This run uses the ASAP7 PDK with modified .lib files. The gates' delay, capacitance and power values were changed, so the results differ from those of the original ASAP7. The other PDK files (.lef, .gds, wire RC) are unchanged.

==> src/rtl/anim_sequencer_if.sv <==
`default_nettype none
// +--------------------------------------------------------------------------+
// | anim_sequencer_if                                                        |
// | Frame timing, host config handshake and renderer outputs of the          |
// | animation sequencer.                                                     |
// | Revision: 1.0                                                            |
// +--------------------------------------------------------------------------+
interface anim_sequencer_if #(
    parameter int SEL_BITS    = 1,
    parameter int SCROLL_BITS = 6
);
    logic                   frame_start;
    logic                   cfg_valid;
    logic                   cfg_ready;
    logic [1:0]             cfg_addr;
    logic [7:0]             cfg_data;
    logic [SEL_BITS-1:0]    frame_sel;
    logic [SCROLL_BITS-1:0] scroll_x;
    logic                   anim_tick;
    logic                   running;

    modport master (
        output frame_start, cfg_valid, cfg_addr, cfg_data,
        input  cfg_ready, frame_sel, scroll_x, anim_tick, running
    );

    modport slave (
        input  frame_start, cfg_valid, cfg_addr, cfg_data,
        output cfg_ready, frame_sel, scroll_x, anim_tick, running
    );
endinterface
`default_nettype wire

==> src/rtl/anim_sequencer.sv <==
`default_nettype none
// +--------------------------------------------------------------------------+
// | anim_sequencer                                                           |
// | Per-frame animation step / horizontal scroll controller with a one-entry |
// | config buffer that is only applied at frame boundaries.                  |
// | Revision: 1.0                                                            |
// +--------------------------------------------------------------------------+
module anim_sequencer #(
    parameter int NUM_FRAMES   = 2,
    parameter int SEL_BITS     = 1,
    parameter int HOLD_BITS    = 5,
    parameter int DEFAULT_HOLD = 16,
    parameter int SCROLL_BITS  = 6
) (
    input  logic clk,
    input  logic rst,
    anim_sequencer_if.slave bus
);

    typedef enum logic [1:0] {
        ST_RUN  = 2'd0,
        ST_STOP = 2'd1,
        ST_STEP = 2'd2
    } state_t;

    localparam logic [1:0]             ADDR_HOLD  = 2'd0;
    localparam logic [1:0]             ADDR_STEP  = 2'd1;
    localparam logic [1:0]             ADDR_CTRL  = 2'd2;
    localparam logic [SEL_BITS-1:0]    LAST_SEL   = SEL_BITS'(NUM_FRAMES - 1);
    localparam logic [SEL_BITS-1:0]    SEL_ONE    = SEL_BITS'(1);
    localparam logic [HOLD_BITS-1:0]   HOLD_ONE   = HOLD_BITS'(1);
    localparam logic [HOLD_BITS-1:0]   HOLD_RST   = HOLD_BITS'(DEFAULT_HOLD);
    localparam logic [SCROLL_BITS-1:0] STEP_RST   = SCROLL_BITS'(1);

    state_t                 state_q, state_d;
    logic [HOLD_BITS-1:0]   hold_q, hold_d;
    logic [HOLD_BITS-1:0]   hold_cnt_q, hold_cnt_d;
    logic [SCROLL_BITS-1:0] step_q, step_d;
    logic [SEL_BITS-1:0]    frame_sel_q, frame_sel_d;
    logic [SCROLL_BITS-1:0] scroll_x_q, scroll_x_d;
    logic                   anim_tick_q, anim_tick_d;
    logic                   pend_valid_q, pend_valid_d;
    logic [1:0]             pend_addr_q, pend_addr_d;
    logic [7:0]             pend_data_q, pend_data_d;

    logic                   advance;
    logic [HOLD_BITS-1:0]   hold_last;
    logic                   unused_data;

    assign unused_data   = ^pend_data_q;
    assign hold_last     = ((hold_q == '0) ? HOLD_ONE : hold_q) - HOLD_ONE;

    assign bus.cfg_ready = ~pend_valid_q;
    assign bus.frame_sel = frame_sel_q;
    assign bus.scroll_x  = scroll_x_q;
    assign bus.anim_tick = anim_tick_q;
    assign bus.running   = (state_q == ST_RUN);

    always_comb begin
        state_d      = state_q;
        hold_d       = hold_q;
        hold_cnt_d   = hold_cnt_q;
        step_d       = step_q;
        frame_sel_d  = frame_sel_q;
        scroll_x_d   = scroll_x_q;
        pend_valid_d = pend_valid_q;
        pend_addr_d  = pend_addr_q;
        pend_data_d  = pend_data_q;
        advance      = 1'b0;

        // The advance decision always sees the register values from before any write applied this frame.
        if (bus.frame_start) begin
            case (state_q)
                ST_RUN: begin
                    if (hold_cnt_q == hold_last) begin
                        advance    = 1'b1;
                        hold_cnt_d = '0;
                    end else begin
                        hold_cnt_d = hold_cnt_q + HOLD_ONE;
                    end
                end
                ST_STEP: begin
                    advance    = 1'b1;
                    hold_cnt_d = '0;
                    state_d    = ST_STOP;
                end
                default: ;
            endcase
        end

        if (advance) begin
            frame_sel_d = (frame_sel_q == LAST_SEL) ? '0 : frame_sel_q + SEL_ONE;
            scroll_x_d  = scroll_x_q + step_q;
        end

        if (bus.frame_start && pend_valid_q) begin
            pend_valid_d = 1'b0;
            case (pend_addr_q)
                ADDR_HOLD: begin
                    hold_d     = pend_data_q[HOLD_BITS-1:0];
                    hold_cnt_d = '0;
                end
                ADDR_STEP: step_d = pend_data_q[SCROLL_BITS-1:0];
                ADDR_CTRL: begin
                    if (pend_data_q[0])      state_d = ST_RUN;
                    else if (pend_data_q[1]) state_d = ST_STEP;
                    else                     state_d = ST_STOP;
                    // Rewind wins over a same-frame advance, including its tick.
                    if (pend_data_q[2]) begin
                        frame_sel_d = '0;
                        scroll_x_d  = '0;
                        hold_cnt_d  = '0;
                        advance     = 1'b0;
                    end
                end
                default: ;
            endcase
        end

        anim_tick_d = advance;

        if (bus.cfg_valid && !pend_valid_q) begin
            pend_valid_d = 1'b1;
            pend_addr_d  = bus.cfg_addr;
            pend_data_d  = bus.cfg_data;
        end
    end

    always_ff @(posedge clk) begin
        if (rst) begin
            state_q      <= ST_RUN;
            hold_q       <= HOLD_RST;
            hold_cnt_q   <= '0;
            step_q       <= STEP_RST;
            frame_sel_q  <= '0;
            scroll_x_q   <= '0;
            anim_tick_q  <= 1'b0;
            pend_valid_q <= 1'b0;
            pend_addr_q  <= '0;
            pend_data_q  <= '0;
        end else begin
            state_q      <= state_d;
            hold_q       <= hold_d;
            hold_cnt_q   <= hold_cnt_d;
            step_q       <= step_d;
            frame_sel_q  <= frame_sel_d;
            scroll_x_q   <= scroll_x_d;
            anim_tick_q  <= anim_tick_d;
            pend_valid_q <= pend_valid_d;
            pend_addr_q  <= pend_addr_d;
            pend_data_q  <= pend_data_d;
        end
    end

endmodule
`default_nettype wire

==> src/flat_wrapper.sv <==
// flat-port wrapper written by rule: the top's interface ports become plain ports
module anim_sequencer_flat 
#(
    parameter int NUM_FRAMES   = 2,
    parameter int SEL_BITS     = 1,
    parameter int HOLD_BITS    = 5,
    parameter int DEFAULT_HOLD = 16,
    parameter int SCROLL_BITS  = 6
)
  (clk, rst, bus_frame_start, bus_cfg_valid, bus_cfg_addr, bus_cfg_data, bus_cfg_ready, bus_frame_sel, bus_scroll_x, bus_anim_tick, bus_running);
  anim_sequencer_if #(.SEL_BITS(SEL_BITS), .SCROLL_BITS(SCROLL_BITS)) bus_i ();
  input  logic clk;
  input  logic rst;
  input wire logic [$bits(bus_i.frame_start)-1:0] bus_frame_start;
  input wire logic [$bits(bus_i.cfg_valid)-1:0] bus_cfg_valid;
  input wire logic [$bits(bus_i.cfg_addr)-1:0] bus_cfg_addr;
  input wire logic [$bits(bus_i.cfg_data)-1:0] bus_cfg_data;
  output wire logic [$bits(bus_i.cfg_ready)-1:0] bus_cfg_ready;
  output wire logic [$bits(bus_i.frame_sel)-1:0] bus_frame_sel;
  output wire logic [$bits(bus_i.scroll_x)-1:0] bus_scroll_x;
  output wire logic [$bits(bus_i.anim_tick)-1:0] bus_anim_tick;
  output wire logic [$bits(bus_i.running)-1:0] bus_running;
  assign bus_i.frame_start = bus_frame_start;
  assign bus_i.cfg_valid = bus_cfg_valid;
  assign bus_i.cfg_addr = bus_cfg_addr;
  assign bus_i.cfg_data = bus_cfg_data;
  assign bus_cfg_ready = bus_i.cfg_ready;
  assign bus_frame_sel = bus_i.frame_sel;
  assign bus_scroll_x = bus_i.scroll_x;
  assign bus_anim_tick = bus_i.anim_tick;
  assign bus_running = bus_i.running;
  anim_sequencer #(.NUM_FRAMES(NUM_FRAMES), .SEL_BITS(SEL_BITS), .HOLD_BITS(HOLD_BITS), .DEFAULT_HOLD(DEFAULT_HOLD), .SCROLL_BITS(SCROLL_BITS)) u_core (.clk(clk), .rst(rst), .bus(bus_i));
endmodule
==> config.mk <==
export PLATFORM = asap7
export DESIGN_NAME = anim_sequencer_flat
export DESIGN_NICKNAME = d
export VERILOG_FILES = /design/src/rtl/anim_sequencer_if.sv /design/src/rtl/anim_sequencer.sv /design/src/flat_wrapper.sv
export SDC_FILE = /design/constraint.sdc
export NUM_CORES = 1
export LEC_CHECK = 0
export BUFFER_PORTS_ARGS = -buffer_cell BUFx4_ASAP7_75t_R
export CAP_MARGIN = 20
export CORE_MARGIN = 1.5
export CORE_UTILIZATION = 35
export CORNER = TC
export CTS_CLUSTER_DIAMETER = 20
export CTS_CLUSTER_SIZE = 10
export DETAILED_ROUTE_END_ITERATION = 12
export GPL_TIMING_DRIVEN = 0
export PLACE_DENSITY_LB_ADDON = 0.08
export SKIP_CTS_REPAIR_TIMING = 1
export SYNTH_ARGS = -nofsm -noshare
export SYNTH_HDL_FRONTEND = slang
export SYNTH_SLANG_ARGS = --single-unit
export TC_NLDM_LIB_FILES = /design/modified/asap7sc7p5t_AO_RVT_TT_nldm_211120.lib /design/modified/asap7sc7p5t_INVBUF_RVT_TT_nldm_220122.lib /design/modified/asap7sc7p5t_OA_RVT_TT_nldm_211120.lib /design/modified/asap7sc7p5t_SIMPLE_RVT_TT_nldm_211120.lib /design/modified/asap7sc7p5t_SEQ_RVT_TT_nldm_220123.lib
==> constraint.sdc <==
# times in ps, capacitances in fF
create_clock -name clk -period 351 [get_ports clk]
set_input_delay 17.55 -clock clk [delete_from_list [all_inputs] [get_ports clk]]
set_output_delay 17.55 -clock clk [all_outputs]
set_load 2 [all_outputs]
==> asap7_excerpts/config.mk <==
# Some lines of asap7/config.mk
# The design's config.mk overrides what is set with ?=.
export DONT_USE_CELLS          = *x1p*_ASAP7* *xp*_ASAP7*
export DONT_USE_CELLS          += SDF* ICG*
export IO_PLACER_H             ?= M4
export IO_PLACER_V             ?= M5
export PLACE_DENSITY ?= 0.60
export MIN_ROUTING_LAYER       ?= M2
export MIN_CLK_ROUTING_LAYER   ?= M4
export MAX_ROUTING_LAYER       ?= M7
==> asap7_excerpts/tech.lef <==
# Some lines of asap7/lef/asap7_tech_1x_201209.lef
LAYER M2
  TYPE ROUTING ;
  DIRECTION HORIZONTAL ;
  WIDTH 0.018 ;
  PITCH 0.045 0.036 ;
END M2
LAYER M3
  TYPE ROUTING ;
  DIRECTION VERTICAL ;
  PITCH 0.036 ;
  WIDTH 0.018 ;
END M3
LAYER M4
  TYPE ROUTING ;
  DIRECTION HORIZONTAL ;
  PITCH 0.048 ;
  WIDTH 0.024 ;
END M4
LAYER M5
  TYPE ROUTING ;
  DIRECTION VERTICAL ;
  PITCH 0.048 ;
  WIDTH 0.024 ;
END M5
LAYER M6
  TYPE ROUTING ;
  DIRECTION HORIZONTAL ;
  PITCH 0.064 ;
  WIDTH 0.032 ;
END M6
LAYER M7
  TYPE ROUTING ;
  DIRECTION VERTICAL ;
  PITCH 0.064 ;
  WIDTH 0.032 ;
  TYPE ROUTING ;
  DIRECTION VERTICAL ;
END M7
# Some lines of asap7/lef/asap7sc7p5t_28_R_1x_220121a.lef
SITE asap7sc7p5t
  CLASS CORE ;
  SIZE 0.054 BY 0.270 ;
END asap7sc7p5t
==> asap7_excerpts/setRC.tcl <==
# Some lines of asap7/setRC.tcl
# kohm/um and fF/um, for estimates until the routed wires are extracted.
set_layer_rc -layer M2 -resistance 4.62311E-02 -capacitance 1.84542E-01
set_layer_rc -layer M3 -resistance 3.63251E-02 -capacitance 1.53955E-01
set_layer_rc -layer M4 -resistance 2.03083E-02 -capacitance 1.89434E-01
set_layer_rc -layer M5 -resistance 1.93005E-02 -capacitance 1.71593E-01
set_layer_rc -layer M6 -resistance 1.18619E-02 -capacitance 1.76146E-01
set_layer_rc -layer M7 -resistance 1.25311E-02 -capacitance 1.47030E-01
set_wire_rc -signal -resistance 3.23151E-02 -capacitance 1.73323E-01
set_wire_rc -clock -resistance 5.13971E-02 -capacitance 1.44549E-01
==> asap7_excerpts/modified/cells.lib <==
/* modified .lib (not the original values) */
/* An excerpt, not the whole library; the values are the modified ones that the flow read. Cells:
   for some kinds of gate, the type with the most instances after synthesis of the first run. It
   also covers part of the worst setup path after layout of the first run. Some of that path's arcs
   have their delay table, with only the index points near the path's slews and loads. Where several
   tables fit an arc's edges, the slowest sets its delay; tables that set no delay on this path are
   left out. The other tables are samples, cut to their first index points. All files have the units
   and conditions of the first. Other cells, attributes and tables are omitted. */
/* /design/modified/asap7sc7p5t_AO_RVT_TT_nldm_211120.lib (modified) */
library (asap7sc7p5t_AO_RVT_TT_nldm_211120) {
  delay_model : table_lookup;
  capacitive_load_unit (1,ff);
  leakage_power_unit : "1pW";
  time_unit : "1ps";
  voltage_unit : "1V";
  input_threshold_pct_fall : 50;
  input_threshold_pct_rise : 50;
  nom_voltage : 0.7;
  output_threshold_pct_fall : 50;
  output_threshold_pct_rise : 50;
  slew_lower_threshold_pct_fall : 10;
  slew_lower_threshold_pct_rise : 10;
  slew_upper_threshold_pct_fall : 90;
  slew_upper_threshold_pct_rise : 90;
  lu_table_template (delay_template_7x7_x1) {
    variable_1 : input_net_transition;
    variable_2 : total_output_net_capacitance;
  }
  cell (AO21x1_ASAP7_75t_R) {
    area : 0.08748;
    leakage_power () {
      value : 183.213;
    }
    pin (Y) {
      direction : output;
      function : "(A1 * A2) + (B)";
      timing () {
        related_pin : "A1";
        timing_sense : positive_unate;
        timing_type : combinational;
        cell_rise (delay_template_7x7_x1) {
          index_1 ("5, 10");
          index_2 ("0.72, 1.44, 2.88");
          values ( \
            "11.4434, 13.6894, 17.7707", \
            "12.2038, 14.4487, 18.5263" \
          );
        }
      }
    }
    pin (A1) {
      direction : input;
      capacitance : 0.500422;
    }
    pin (A2) {
      direction : input;
      capacitance : 0.513018;
    }
    pin (B) {
      direction : input;
      capacitance : 0.513663;
    }
  }
}
/* /design/modified/asap7sc7p5t_INVBUF_RVT_TT_nldm_220122.lib (modified) */
library (asap7sc7p5t_INVBUF_RVT_TT_nldm_211120) {
  lu_table_template (delay_template_7x7_x1) {
    variable_1 : input_net_transition;
    variable_2 : total_output_net_capacitance;
  }
  cell (BUFx2_ASAP7_75t_R) {
    area : 0.0729;
    leakage_power () {
      value : 267.395;
    }
    pin (Y) {
      direction : output;
      function : "A";
      timing () {
        related_pin : "A";
        timing_sense : positive_unate;
        timing_type : combinational;
        cell_fall (delay_template_7x7_x1) {
          index_1 ("5, 10, 20");
          index_2 ("1.44, 2.88");
          values ( \
            "19.2078, 22.3784", \
            "20.9605, 24.1537", \
            "24.7877, 27.8919" \
          );
        }
      }
    }
    pin (A) {
      direction : input;
      capacitance : 0.480851;
    }
  }
  cell (INVx1_ASAP7_75t_R) {
    area : 0.04374;
    leakage_power () {
      value : 58.321;
    }
    pin (Y) {
      direction : output;
      function : "!A";
      timing () {
        related_pin : "A";
        timing_sense : negative_unate;
        timing_type : combinational;
        cell_fall (delay_template_7x7_x1) {
          index_1 ("20, 40");
          index_2 ("0.72, 1.44, 2.88");
          values ( \
            "8.79231, 11.6356, 16.0095", \
            "11.544, 15.5057, 21.3874" \
          );
        }
      }
    }
    pin (A) {
      direction : input;
      capacitance : 0.694319;
    }
  }
}
/* /design/modified/asap7sc7p5t_OA_RVT_TT_nldm_211120.lib (modified) */
library (asap7sc7p5t_OA_RVT_TT_nldm_211120) {
  lu_table_template (delay_template_7x7_x1) {
    variable_1 : input_net_transition;
    variable_2 : total_output_net_capacitance;
  }
  power_lut_template (power_template_7x7_x1) {
    variable_1 : input_transition_time;
    variable_2 : total_output_net_capacitance;
  }
  cell (OA211x2_ASAP7_75t_R) {
    area : 0.11664;
    leakage_power () {
      value : 329.568;
    }
    pin (Y) {
      direction : output;
      function : "(A1 * B * C) + (A2 * B * C)";
      internal_power () {
        related_pin : "C";
        when : "(!A1 * A2 * B)";
        rise_power (power_template_7x7_x1) {
          index_1 ("5, 10, 20");
          index_2 ("1.44, 2.88");
          values ( \
            "0.14961, 0.154524", \
            "0.148043, 0.153068", \
            "0.146927, 0.151566" \
          );
        }
      }
    }
    pin (A1) {
      direction : input;
      capacitance : 0.439283;
    }
    pin (A2) {
      direction : input;
      capacitance : 0.465217;
    }
    pin (B) {
      direction : input;
      capacitance : 0.354431;
    }
    pin (C) {
      direction : input;
      capacitance : 0.364009;
    }
  }
  cell (OA21x2_ASAP7_75t_R) {
    area : 0.10206;
    pin (Y) {
      direction : output;
      function : "(A1 * B) + (A2 * B)";
      timing () {
        related_pin : "A2";
        timing_sense : positive_unate;
        timing_type : combinational;
        cell_fall (delay_template_7x7_x1) {
          index_1 ("5, 10, 20");
          index_2 ("1.44, 2.88");
          values ( \
            "19.4747, 22.3064", \
            "20.5925, 23.4334", \
            "23.176, 26.0158" \
          );
        }
      }
    }
    pin (A1) {
      direction : input;
      capacitance : 0.499216;
    }
    pin (A2) {
      direction : input;
      capacitance : 0.526402;
    }
    pin (B) {
      direction : input;
      capacitance : 0.515389;
    }
  }
}
/* /design/modified/asap7sc7p5t_SIMPLE_RVT_TT_nldm_211120.lib (modified) */
library (asap7sc7p5t_SIMPLE_RVT_TT_nldm_211120) {
  lu_table_template (delay_template_7x7_x1) {
    variable_1 : input_net_transition;
    variable_2 : total_output_net_capacitance;
  }
  power_lut_template (power_template_7x7_x1) {
    variable_1 : input_transition_time;
    variable_2 : total_output_net_capacitance;
  }
  cell (AND3x1_ASAP7_75t_R) {
    area : 0.08748;
    leakage_power () {
      value : 211.596;
    }
    pin (Y) {
      direction : output;
      function : "(A * B * C)";
      internal_power () {
        related_pin : "C";
        rise_power (power_template_7x7_x1) {
          index_1 ("5, 10, 20");
          index_2 ("0.72, 1.44, 2.88");
          values ( \
            "0.118264, 0.123423, 0.128968", \
            "0.114375, 0.119298, 0.124876", \
            "0.108642, 0.113108, 0.115879" \
          );
        }
      }
    }
    pin (A) {
      direction : input;
      capacitance : 0.660526;
    }
    pin (B) {
      direction : input;
      capacitance : 0.619377;
    }
    pin (C) {
      direction : input;
      capacitance : 0.618565;
    }
  }
  cell (AND4x1_ASAP7_75t_R) {
    area : 0.10206;
    pin (Y) {
      direction : output;
      function : "(A * B * C * D)";
      timing () {
        related_pin : "D";
        timing_sense : positive_unate;
        timing_type : combinational;
        cell_fall (delay_template_7x7_x1) {
          index_1 ("10, 20");
          index_2 ("0.72, 1.44, 2.88");
          values ( \
            "11.7123, 13.5359, 16.8163", \
            "14.1365, 15.9297, 19.2144" \
          );
        }
      }
    }
    pin (A) {
      direction : input;
      capacitance : 0.665974;
    }
    pin (B) {
      direction : input;
      capacitance : 0.618824;
    }
    pin (C) {
      direction : input;
      capacitance : 0.61522;
    }
    pin (D) {
      direction : input;
      capacitance : 0.635912;
    }
  }
  cell (FAx1_ASAP7_75t_R) {
    area : 0.20412;
    leakage_power () {
      value : 237.652;
    }
    pin (CON) {
      direction : output;
      function : "(!A * !B) + (!A * !CI) + (!B * !CI)";
      timing () {
        related_pin : "CI";
        timing_sense : negative_unate;
        timing_type : combinational;
        when : "(A * !B)";
        cell_fall (delay_template_7x7_x1) {
          index_1 ("20, 40");
          index_2 ("1.44, 2.88");
          values ( \
            "15.0794, 20.5986", \
            "19.2913, 24.8065" \
          );
        }
      }
    }
    pin (SN) {
      direction : output;
      function : "(A * B * !CI) + (A * !B * CI) + (!A * B * CI) + (!A * !B * !CI)";
    }
    pin (A) {
      direction : input;
      capacitance : 1.8635;
    }
    pin (B) {
      direction : input;
      capacitance : 2.03664;
    }
    pin (CI) {
      direction : input;
      capacitance : 1.52435;
    }
  }
  cell (NAND2x1_ASAP7_75t_R) {
    area : 0.08748;
    leakage_power () {
      value : 145.064;
    }
    pin (Y) {
      direction : output;
      function : "(!A) + (!B)";
      timing () {
        related_pin : "A";
        timing_sense : negative_unate;
        timing_type : combinational;
        cell_rise (delay_template_7x7_x1) {
          index_1 ("5, 10");
          index_2 ("0.72, 1.44, 2.88");
          values ( \
            "9.44316, 12.1406, 17.4017", \
            "11.0042, 13.7901, 19.0337" \
          );
        }
      }
    }
    pin (A) {
      direction : input;
      capacitance : 1.04959;
    }
    pin (B) {
      direction : input;
      capacitance : 1.04975;
    }
  }
  cell (NOR2x1_ASAP7_75t_R) {
    area : 0.08748;
    leakage_power () {
      value : 117.35;
    }
    pin (Y) {
      direction : output;
      function : "(!A * !B)";
      timing () {
        related_pin : "A";
        timing_sense : negative_unate;
        timing_type : combinational;
        cell_rise (delay_template_7x7_x1) {
          index_1 ("5, 10");
          index_2 ("0.72, 1.44");
          values ( \
            "9.49606, 12.3667", \
            "11.0345, 13.9278" \
          );
        }
      }
    }
    pin (A) {
      direction : input;
      capacitance : 1.05143;
    }
    pin (B) {
      direction : input;
      capacitance : 1.06804;
    }
  }
  cell (OR3x1_ASAP7_75t_R) {
    area : 0.08748;
    leakage_power () {
      value : 105.702;
    }
    pin (Y) {
      direction : output;
      function : "(A) + (B) + (C)";
      timing () {
        related_pin : "C";
        timing_sense : positive_unate;
        timing_type : combinational;
        cell_fall (delay_template_7x7_x1) {
          index_1 ("5, 10");
          index_2 ("0.72, 1.44");
          values ( \
            "19.5724, 22.075", \
            "20.3518, 22.8696" \
          );
        }
      }
    }
    pin (A) {
      direction : input;
      capacitance : 0.485037;
    }
    pin (B) {
      direction : input;
      capacitance : 0.453511;
    }
    pin (C) {
      direction : input;
      capacitance : 0.453745;
    }
  }
  cell (XNOR2x2_ASAP7_75t_R) {
    area : 0.16038;
    leakage_power () {
      value : 342.979;
    }
    pin (Y) {
      direction : output;
      function : "(A * B) + (!A * !B)";
      timing () {
        related_pin : "B";
        timing_sense : negative_unate;
        timing_type : combinational;
        when : "!A";
        cell_fall (delay_template_7x7_x1) {
          index_1 ("10, 20, 40, 80");
          index_2 ("2.88, 5.76");
          values ( \
            "27.4635, 31.6261", \
            "29.3181, 33.4752", \
            "32.0613, 36.215", \
            "35.9834, 40.1243" \
          );
        }
      }
    }
    pin (A) {
      direction : input;
      capacitance : 0.87539;
    }
    pin (B) {
      direction : input;
      capacitance : 0.846313;
    }
  }
}
/* /design/modified/asap7sc7p5t_SEQ_RVT_TT_nldm_220123.lib (modified) */
library (asap7sc7p5t_SEQ_RVT_TT_nldm_220123) {
  lu_table_template (delay_template_7x7) {
    variable_1 : input_net_transition;
    variable_2 : total_output_net_capacitance;
  }
  power_lut_template (passive_power_template_7x1) {
    variable_1 : input_transition_time;
  }
  cell (DFFHQNx1_ASAP7_75t_R) {
    area : 0.2916;
    leakage_power () {
      value : 367.579;
    }
    pin (QN) {
      direction : output;
      function : "IQN";
      timing () {
        related_pin : "CLK";
        timing_sense : non_unate;
        timing_type : rising_edge;
        cell_fall (delay_template_7x7) {
          index_1 ("20, 40, 80");
          index_2 ("2.88, 5.76");
          values ( \
            "46.6866, 55.7604", \
            "50.7949, 59.8702", \
            "56.4459, 65.5268" \
          );
        }
      }
    }
    pin (CLK) {
      direction : input;
      capacitance : 0.507968;
      internal_power () {
        when : "(!D * !QN)";
        fall_power (passive_power_template_7x1) {
          index_1 ("5, 10");
          values ( \
            "0.424639, 0.4221" \
          );
        }
      }
    }
    pin (D) {
      direction : input;
      capacitance : 0.59794;
    }
    ff (IQN,IQNN) {
      clocked_on : "CLK";
      next_state : "!D";
    }
  }
}
# results with the modified .lib
# == The excerpt's cells in the synthesized netlist of the first run ==
# synth_cell_usage
cell_type,n,total_area_um2
DFFHQNx1,35,10.206
INVx1,32,1.400
BUFx2,27,1.968
AND3x1,24,2.100
NAND2x1,24,2.100
OA211x2,20,2.333
OA21x2,19,1.939
AO21x1,12,1.050
OR3x1,11,0.962
AND4x1,7,0.714
NOR2x1,7,0.612
FAx1,4,0.816
XNOR2x2,4,0.642
types not in the excerpt (16),43,5.249
total,269,32.091

# == Worst setup path after layout of the first run, arc by arc ==
# Extracted parasitics: loads include the wires, and delays are computed at the effective capacitance, not at the whole load.
# layout_path_start
path_kind,reg-to-reg
launch_clk_at_ps,56.5
# layout_path_arcs
cell_type,pins,edge_in_out,wire_delay_in_ps,input_slew_ps,fanout,load_cap_fF,cell_delay_ps
DFFHQNx1,CLK -> QN,rise -> fall,0.0,41.4,4,3.82,53.8
OR2x2,A -> Y,fall -> fall,0.5,31.1,1,0.73,19.7
BUFx2,A -> Y,fall -> fall,0.1,6.3,1,1.66,20.1
FAx1,CI -> CON,fall -> rise,0.1,10.9,1,0.87,14.0
INVx1,A -> Y,rise -> fall,0.1,24.5,1,1.55,12.8
FAx1,CI -> CON,fall -> rise,0.1,14.3,1,1.62,18.6
FAx1,CI -> CON,rise -> fall,0.1,31.5,1,1.76,18.7
FAx1,CI -> CON,fall -> rise,0.2,24.1,1,0.90,16.8
XNOR2x2,B -> Y,rise -> fall,0.1,24.9,3,3.08,30.0
AND4x1,D -> Y,fall -> fall,0.6,13.0,1,0.62,12.2
OA21x2,A2 -> Y,fall -> fall,0.1,5.4,1,0.54,17.8
OR2x2,A -> Y,fall -> fall,0.0,6.8,1,0.51,15.1
OR3x1,C -> Y,fall -> fall,0.0,5.6,1,0.65,19.4
# layout_capture
arrival_time_ps,327.5
t_required_ps,407.0
slack_ps,79.5

# results with the modified .lib
==> results by group, run 1 <==
Status
  • Status: finished, final reports clean

Place
  • Final HPWL DP: 484 um
  • Gp weighted congestion: 0.542
  • Placed cell areas: 36.1 sq um
  • I/O Buffers: 19

Pwr
  • Total power: 0.239 mW
  • Power per cell area: 6440 mW/mm^2
  • Peak VDD IR: 1.71 mV
  • LEAKAGE: 64.2 nW

Min path
  • Hold Startpoint: bus_frame_start
  • Hold Path Class: input port to register
  • Worst Hold Endpoint: u_core.pend_valid_q
  • Hold Crit Depth: 4

Finish
  • FILL cells: 487
  • Fin area: 37.1 sq um
  • Total Nets Final: 317
  • FF/Latch Area: 10.2 sq um
  • P&R area growth vs syn: 15.5%
  • Multi-input gate area: 17.2 sq um
  • Most common cell after layout, fill and taps aside: BUFx2
  • Proportion of layout cells with a drive suffix above 1: 40.0%
  • Final Util: 41.0%
  • Diode count: 0
  • Most frequent cells in the layout: BUFx2 (36), DFFHQNx1 (35), INVx1 (32), AND3x1 (24), NAND2x1 (24)

Synth
  • Ys Warns: 1
  • Post-synthesis sequential area ratio: 31.8%
  • Post-Synthesis Cell Area: 32.1 sq um
  • Synth top area share: 31.8%
  • Ranking of synthesized cells by area: DFFHQNx1 (32%), OA211x2 (7.3%), AND3x1 (6.5%)
  • Post-synthesis register bit count: 35
  • Synth area leader: DFFHQNx1
  • Net count after synthesis: 287
  • Synth cell types: 29
  • Post-Syn Area per Cell: 0.119 sq um
  • Cells after Synth: 269

Clocking
  • CTS tree: done
  • Total clock buffers created by CTS: 5
  • Clock Latency Late Sink: 57 ps
  • Max H-tree Level: 2
  • Clock Path Buffers: 2
  • Root buf cell: BUFx2
  • CTS clk-pin slew, worst paths: 42 ps
  • Clock sink count: 35

Floorplanning
  • Core Rows: 35
  • Initial core utilization: 35.5%
  • Die ar.: 158 sq um
  • Ports: 24
  • DIE WIDTH: 12.6 um
  • Die height: 12.6 um
  • Core area: 90.3 sq um

Worst setup path
  • CP Cell Sequence: OR2x2 -> BUFx2 -> FAx1 -> INVx1 -> FAx1 -> FAx1 -> FAx1 -> XNOR2x2 -> AND4x1 -> OA21x2 -> OR2x2 -> OR3x1
  • Worst R2R End: u_core.bus.scroll_x[5]
  • Delay-heaviest family, CP: adder cells
  • Reg2reg path depth: 12
  • CP Data Required Time: 407 ps
  • CP Capture Type: register
  • RR Startpoint: u_core.step_q[0]
  • Cell with the largest stage delay on the worst path: DFFHQNx1
  • Max incr delay on CP: 54 ps
  • CP dominant cell by count: FAx1
  • Crit Path Category: register to register
  • Flop2flop setup slack: 80 ps
  • Crit path max fanout: 4
  • Worst setup SP type: register
  • CP arrival: 327 ps
  • Buf+Inv Stages, Crit Path: 2

Drt
  • Vias: 2288
  • Drt first-iter violations: 63
  • Avg WL per Cell: 1.68 um
  • Post-route ant nets: 0
  • Drt drc: 0
  • Initial DRT Pass Iterations: 2
  • Vias per cell: 6.18
  • DRT Wirelength: 621 um

Timing
  • Final Cycle Share: 77.3%
  • Final Slew Violations: 0
  • Worst hold margin: 7.39 ps
  • Slew headroom: 75.3%
  • Final hold vios: 0
  • Clock Skew: 5.69 ps
  • Final setup violation count: 0
  • Unrepaired setup endpoints after global routing: no
  • Total negative setup slack: 0 ps
  • Worst slew pin tran: 79.1 ps
  • Maximum operating frequency: 3680 MHz
  • Crit path time final: 271 ps

GRT
  • First-pass GRT wire length: 998 um
  • Largest net degree at the start of global routing: 13
  • Congestion Overflow GR: 0
  • Vias in the first global route: 2102
  • Total GRT Usage: 4.82%

Job
  • Max Cap Violations: 0
==> cells by family after synthesis <==
kind of cell	count (synthesis)	share of synthesized area, %
flops	35	31.8
simple gates	95	27.5
buf+inv	69	14.5
compound gates	61	21.0
fa+ha+maj	4	2.54
xor+xnor	5	2.54
==> worst max-delay path by stage <==
stage                          start                endpoint  slack (ps)  cells after the start
finish              u_core.step_q[0]  u_core.bus.scroll_x[5]          80                     12
global route        u_core.step_q[0]  u_core.bus.scroll_x[5]          70                     12
CTS                 u_core.step_q[0]  u_core.bus.scroll_x[5]          78                     12
detailed placement  u_core.step_q[0]  u_core.bus.scroll_x[5]          84                     12
global placement    u_core.step_q[0]  u_core.bus.scroll_x[5]          82                     12
floorplan           u_core.step_q[0]  u_core.bus.scroll_x[5]          98                     12
==> synth_stat cells <==
library cell / instances
AND2x2: 4
AND3x1: 24
AND4x1: 7
AND4x2: 1
AND5x1: 6
AO21x1: 12
AO221x1: 3
AO32x1: 1
AOI21x1: 3
AOI221x1: 2
BUFx2: 27
BUFx3: 2
BUFx4: 1
BUFx6f: 7
DFFHQNx1: 35
FAx1: 4
INVx1: 32
NAND2x1: 24
NAND3x1: 1
NOR2x1: 7
NOR3x1: 1
OA211x2: 20
OA21x2: 19
OAI21x1: 1
OR2x2: 4
OR3x1: 11
OR4x1: 5
XNOR2x1: 1
XNOR2x2: 4
==> cell type report <==
type | instances | area share, %
Buffer | 37 | 8.81
Tap cell | 70 | 5.51
Multi-Input combinational cell | 165 | 46.5
Clock buffer | 6 | 1.38
Clock inverter | 2 | 0.511
Inverter | 32 | 3.78
Sequential cell | 35 | 27.5
Timing Repair Buffer | 23 | 6.02
==> worst reg2reg max path, stage by stage (launching register included) <==
cell and delay, ps:
DFFHQNx1 54, OR2x2 20, BUFx2 20, FAx1 14, INVx1 13, FAx1 19, FAx1 19, FAx1 17
XNOR2x2 30, AND4x1 13, OA21x2 18, OR2x2 15, OR3x1 19
==> flip-flops by register name, summed over array words and instances, names as in the netlist, 2 cells and up <==
signal               cells
u_core.bus.scroll_x      6
u_core.hold_cnt_q        5
u_core.hold_q            5
u_core.pend_addr_q       2
u_core.pend_data_q       6
u_core.state_q           2
u_core.step_q            6
==> routing by layer <==
layer / part of all wire, % / routed length [um] / vias to the layer above / global-route usage [%]
M4: 5.3 / 33 / 15 / 1.79
M2: 44 / 275 / 1243 / 10.8
M3: 49 / 302 / 69 / 9.64
M1: - / - / 961 / -
M5: 1.6 / 10 / 0 / 1.14
M6: 0 / 0 / 0 / 0
M7: 0 / 0 / - / 0
==> power breakdown <==
part / internal [mW] / switching, mW
logic: 0.0330 / 0.0260
registers: 0.0924 / 0.00683
clock network: 0.0331 / 0.0473
==> per-stage QoR <==
stage / cells / worst slack (ps)
6_report: 370 / 79.5
3_5_place_dp: 358 / 84.0
3_3_place_gp: 358 / 82.4
2_1_floorplan: 269 / 98.3
4_1_cts: 366 / 77.5
5_1_grt: 370 / 70.4
Power figures use the tool's default switching activity.
==> run 2, diff against run 1 <==
==> constraint.sdc (replaced) <==
# times in ps, capacitances in fF
create_clock -name clk -period 225 [get_ports clk]
set_input_delay 11.25 -clock clk [delete_from_list [all_inputs] [get_ports clk]]
set_output_delay 11.25 -clock clk [all_outputs]
set_load 2 [all_outputs]
# results with the modified .lib
==> run 2 against run 1 <==
The flow now finishes with violations (setup timing). Setup slack worse by 110 ps. Flip-flop and latch count stayed put. Clock power is 29% higher. Sequential share of layout area is 0.18 points higher. Routed wire length is 4.0% higher. Non-clock buffer count is 1 higher. Count of clock-buffer cells in the layout is 1 lower. Largest power group unchanged.
==> results by group, run 2 (same netlist as run 1, synthesis figures left out) <==
Finish
  • Most frequent cells in the layout: DFFHQNx1 (34), BUFx2 (33), INVx1 (32), NAND2x1 (24), AND3x1 (23)
  • Most common cell after layout, fill and taps aside: DFFHQNx1
  • Proportion of layout cells with a drive suffix above 1: 41.3%
  • Diode count: 0
  • P&R area growth vs syn: 14.9%
  • Total Nets Final: 318
  • Fin area: 36.9 sq um
  • Final Util: 40.8%
  • Fin cells: 370

GRT
  • GR Util M3: 9.58%
  • M2 usage: 11.4%
  • Congestion Overflow GR: 0
  • Vias in the first global route: 2115
  • Total GRT Usage: 4.92%
  • GRT busiest layer: M2
  • M4 Usage GRT: 1.92%
  • First-pass GRT wire length: 1030 um
  • Largest net degree at the start of global routing: 12

Place
  • I/O Buffers: 19
  • Placed insts: 358
  • Placed cell areas: 36.1 sq um
  • Gp weighted congestion: 0.529
  • Pre-CTS WS: -41.7 ps
  • Final HPWL DP: 488 um

Drt
  • Vias per cell: 6.23
  • Vias: 2306
  • Drt drc: 0
  • Drt first-iter violations: 64
  • Avg WL per Cell: 1.75 um
  • Initial DRT Pass Iterations: 4
  • Post-route ant nets: 0
  • DRT Wirelength: 646 um

Worst setup path
  • Crit Path Category: register to register
  • CP Data Required Time: 280 ps
  • Critical Path Source: u_core.step_q[0]
  • CP Capture Point: u_core.bus.scroll_x[5]
  • Flop2flop setup slack: -31 ps
  • RR Startpoint: u_core.step_q[0]
  • Crit path max fanout: 4
  • Worst R2R End: u_core.bus.scroll_x[5]
  • Worst setup SP type: register
  • Reg2reg path depth: 11
  • CP arrival: 311 ps
  • CP Capture Type: register

Clocking
  • Clock sink count: 35
  • Clock Path Buffers: 2
  • CTS tree: done
  • Total clock buffers created by CTS: 5
  • CTS clk-pin slew, worst paths: 41 ps
  • Root buf cell: BUFx2
  • Clock Latency Late Sink: 57 ps
  • Max H-tree Level: 2

Timing
  • Worst slew pin tran: 78.7 ps
  • Maximum operating frequency: 3900 MHz
  • Clock Skew: 7.01 ps
  • Final hold vios: 0
  • Worst hold margin: 4.61 ps
  • Final Cycle Share: 114%
  • Unrepaired setup endpoints after global routing: yes
  • Final setup violation count: 2
  • Final Slew Violations: 0
  • Slew headroom: 75.4%
  • Setup WS post-layout: -31.3 ps
  • Total negative setup slack: -32.3 ps
  • Crit path time final: 256 ps

Floorplanning
  • Core Rows: 35
  • Ports: 24
  • Die ar.: 158 sq um
  • Initial core utilization: 35.5%
  • DIE WIDTH: 12.6 um
  • Die height: 12.6 um
  • Core area: 90.3 sq um

Pwr
  • LEAKAGE: 63.4 nW
  • Power per cell area: 9510 mW/mm^2
  • Total power: 0.351 mW
  • Peak VDD IR: 2.64 mV

Min path
  • Hold Path Class: input port to register
  • Hold Crit Depth: 3

Job
  • Max Cap Violations: 0

Status
  • Status: finished, violations left
  • Failing checks: setup timing
## run 2: changes by cell type in the layout (fill, tap and decap cells not counted), moves of 2 or more
cell,before,now
AO221x2,0,2
BUFx2,36,33
BUFx6f,8,3
AO221x1,3,1
BUFx3,2,9
## run 2: worst min-delay path by stage
stage / from / end / slack (ps)
after floorplan: rst / u_core.state_q[1] / 32
after global placement: rst / u_core.state_q[1] / 37
after detailed placement: rst / u_core.state_q[1] / 37
after CTS: rst / u_core.state_q[1] / -29
after global routing: bus_cfg_data[3] / u_core.pend_data_q[3] / 0.1
final: bus_cfg_data[3] / u_core.pend_data_q[3] / 5
## run 2: cell type report
cell class | count | area (sq um)
clock buffers | 5 | 0.365
multi-input cells | 165 | 17.3
flip-flops and latches | 35 | 10.2
plain buffers | 30 | 2.46
well taps | 70 | 2.04
clock inverters | 2 | 0.160
inverters | 32 | 1.40
fillers | 494 | 53.5
repair buffers | 31 | 2.96
## run 2: where the power goes
part	switching, mW	internal, mW	leakage [nW]
Clock	0.0693	0.0349	0.873
Sequential	0.0109	0.144	12.5
Combinational	0.0404	0.0510	50.1
Total	0.121	0.230	63.4
## run 2: layer usage
metal  wire [um]  vias up  share of wire, %
M3           313       95                48
M1             -      962                 -
M6             0        0                 0
M7             0        -                 0
M4            41       14               6.3
M2           281     1235                43
M5             9        0               1.4
## run 2: worst max-delay path, cell delays in order, from the launching register on
cell and delay [ps]:
DFFHQNx1 51, OR2x2 22, FAx1 14, INVx1 14
FAx1 22, FAx1 20, FAx1 18, XNOR2x2 30
AND4x1 12, OA21x2 18, OR2x2 15, OR3x1 18
==> run 3, diff against run 2 <==
--- a/config.mk
+++ b/config.mk
@@ -10,12 +10,14 @@
 export CORE_MARGIN = 1.5
 export CORE_UTILIZATION = 35
 export CORNER = TC
+export CTS_BUF_LIST = BUFx4_ASAP7_75t_R BUFx8_ASAP7_75t_R BUFx16f_ASAP7_75t_R
 export CTS_CLUSTER_DIAMETER = 20
 export CTS_CLUSTER_SIZE = 10
 export DETAILED_ROUTE_END_ITERATION = 12
 export GPL_TIMING_DRIVEN = 0
 export PLACE_DENSITY_LB_ADDON = 0.08
 export SKIP_CTS_REPAIR_TIMING = 1
+export SLEW_MARGIN = 20
 export SYNTH_ARGS = -nofsm -noshare
 export SYNTH_HDL_FRONTEND = slang
 export SYNTH_SLANG_ARGS = --single-unit
==> constraint.sdc (replaced) <==
# times in ps, capacitances in fF
create_clock -name clk -period 265 [get_ports clk]
set_input_delay 13.25 -clock clk [delete_from_list [all_inputs] [get_ports clk]]
set_output_delay 13.25 -clock clk [all_outputs]
set_load 2 [all_outputs]
# results with the modified .lib
==> run 3 against run 2 <==
The flow now finishes without violations. Count of clock-buffer cells in the layout increased by 1. Flip-flop and latch count unchanged. Setup slack improved by 40 ps. Combinational power decreased by 14%. Routed wire length decreased by 2.8%. First-iteration DRC count decreased by 14%. Hold slack improved by 1.1 ps. Critical path depth unchanged. Fmax decreased by 0.11%. Critical path type unchanged. Largest cell class unchanged. Highest routed layer unchanged.
==> results by group, run 3 (same netlist as run 1, synthesis figures left out) <==
Clocking
  • Clock sink count: 35
  • Total clock buffers created by CTS: 5
  • Root buf cell: BUFx4
  • Clock Path Buffers: 2
  • CTS clk-pin slew, worst paths: 26 ps
  • CTS tree: done
  • Max H-tree Level: 2
  • Clock Latency Late Sink: 59 ps

Min path
  • Hold Path Class: input port to register
  • Hold Crit Depth: 4

Worst setup path
  • CP dominant cell by count: FAx1
  • CP Data Required Time: 321 ps
  • Worst setup SP type: register
  • Crit Path Category: register to register
  • Delay-heaviest family, CP: adder cells
  • Reg2reg path depth: 11
  • CP arrival: 313 ps
  • Crit path max fanout: 4
  • CP Cell Sequence: OR2x2 -> FAx1 -> INVx1 -> FAx1 -> FAx1 -> FAx1 -> XNOR2x2 -> AND4x1 -> OA21x2 -> OR2x2 -> OR3x1
  • Buf+Inv Stages, Crit Path: 1
  • CP Capture Type: register
  • Flop2flop setup slack: 8 ps
  • Cell with the largest stage delay on the worst path: DFFHQNx1
  • WP depth: 11
  • Max incr delay on CP: 48 ps

Floorplanning
  • Core area: 90.3 sq um
  • Die height: 12.6 um
  • DIE WIDTH: 12.6 um
  • Core Rows: 35
  • Initial core utilization: 35.5%
  • Die ar.: 158 sq um
  • Ports: 24

Status
  • Status: finished, final reports clean

GRT
  • Largest net degree at the start of global routing: 13
  • M2 usage: 10.8%
  • Congestion Overflow GR: 0
  • M4 Usage GRT: 1.79%
  • GR Util M3: 9.62%
  • GRT busiest layer: M2
  • Vias in the first global route: 2103
  • Total GRT Usage: 4.82%
  • First-pass GRT wire length: 997 um

Pwr
  • Power per cell area: 9130 mW/mm^2
  • Peak VDD IR: 3.25 mV
  • LEAKAGE: 65.2 nW
  • Total power: 0.340 mW

Timing
  • Clock Skew: 3.82 ps
  • Slew headroom: 75.2%
  • Final hold vios: 0
  • Unrepaired setup endpoints after global routing: no
  • Crit path time final: 257 ps
  • Final Slew Violations: 0
  • Final Cycle Share: 96.8%
  • Setup WS post-layout: 8.40 ps
  • Final setup violation count: 0
  • Maximum operating frequency: 3900 MHz
  • Worst slew pin tran: 79.2 ps
  • Worst hold margin: 5.73 ps

Finish
  • Most frequent cells in the layout: DFFHQNx1 (35), INVx1 (32), BUFx2 (29), BUFx4 (25)
  • Total Nets Final: 317
  • Proportion of layout cells with a drive suffix above 1: 40.0%
  • Diode count: 0
  • Fin area: 37.3 sq um
  • P&R area growth vs syn: 16.1%
  • Most common cell after layout, fill and taps aside: DFFHQNx1

Drt
  • Avg WL per Cell: 1.70 um
  • Initial DRT Pass Iterations: 2
  • Vias per cell: 6.21
  • Drt drc: 0
  • Drt first-iter violations: 55
  • Vias: 2298
  • Post-route ant nets: 0
  • DRT Wirelength: 628 um

Place
  • I/O Buffers: 19
  • Gp weighted congestion: 0.542
  • Final HPWL DP: 484 um
  • Pre-CTS WS: -2.02 ps
  • Placed cell areas: 36.1 sq um

Job
  • Max Cap Violations: 0
## run 3: worst register-to-register path, delay by kind of cell (launching register included)
kind | cells | stage delay (ps)
XOR/XNOR | 1 | 30
buffers and inverters | 1 | 14
AND/OR/NAND/NOR | 4 | 69
adder cells (fa/ha/maj) | 4 | 74
AO/OA/AOI/OAI | 1 | 18
flip-flops | 1 | 48
## run 3: through the flow
stage	setup TNS [ps]	cells	util (%)
CTS	-7.00	366	40.9
floorplan	0	269	-
global placement	-3.60	358	39.9
finish	0	370	41.3
detailed placement	-2.02	358	39.9
global route	0	370	41.3
## run 3: path summary, 6_finish.rpt
check | start | end
worst min register to register | u_core.pend_data_q[1] | u_core.state_q[1]
worst max register to register | u_core.step_q[0] | u_core.bus.scroll_x[5]
worst min-delay path | bus_frame_start | u_core.pend_valid_q
worst max-delay path | u_core.step_q[0] | u_core.bus.scroll_x[5]
## run 3: cell type report
cell class	count	area (sq um)
buffer	36	3.19
clock buffer	6	0.685
clock inverter	2	0.190
fill	484	53.1
inverter	32	1.40
multi-input combinational	165	17.2
sequential	35	10.2
tap	70	2.04
timing repair buffer	24	2.33
## run 3: layer usage
metal / share of wire (%) / vias to the layer above / wire length [um]
M1: - / 961 / -
M2: 44 / 1258 / 276
M3: 49 / 64 / 307
M4: 5.3 / 15 / 33
M5: 1.6 / 0 / 10
M6: 0 / 0 / 0
M7: 0 / - / 0
## run 3: power by group
| part | internal (mW) | leakage [nW] | switching, mW |
|---|---|---|---|
| Sequential | 0.123 | 12.4 | 0.00902 |
| Clock | 0.0683 | 1.90 | 0.0619 |
| Combinational | 0.0436 | 50.9 | 0.0346 |
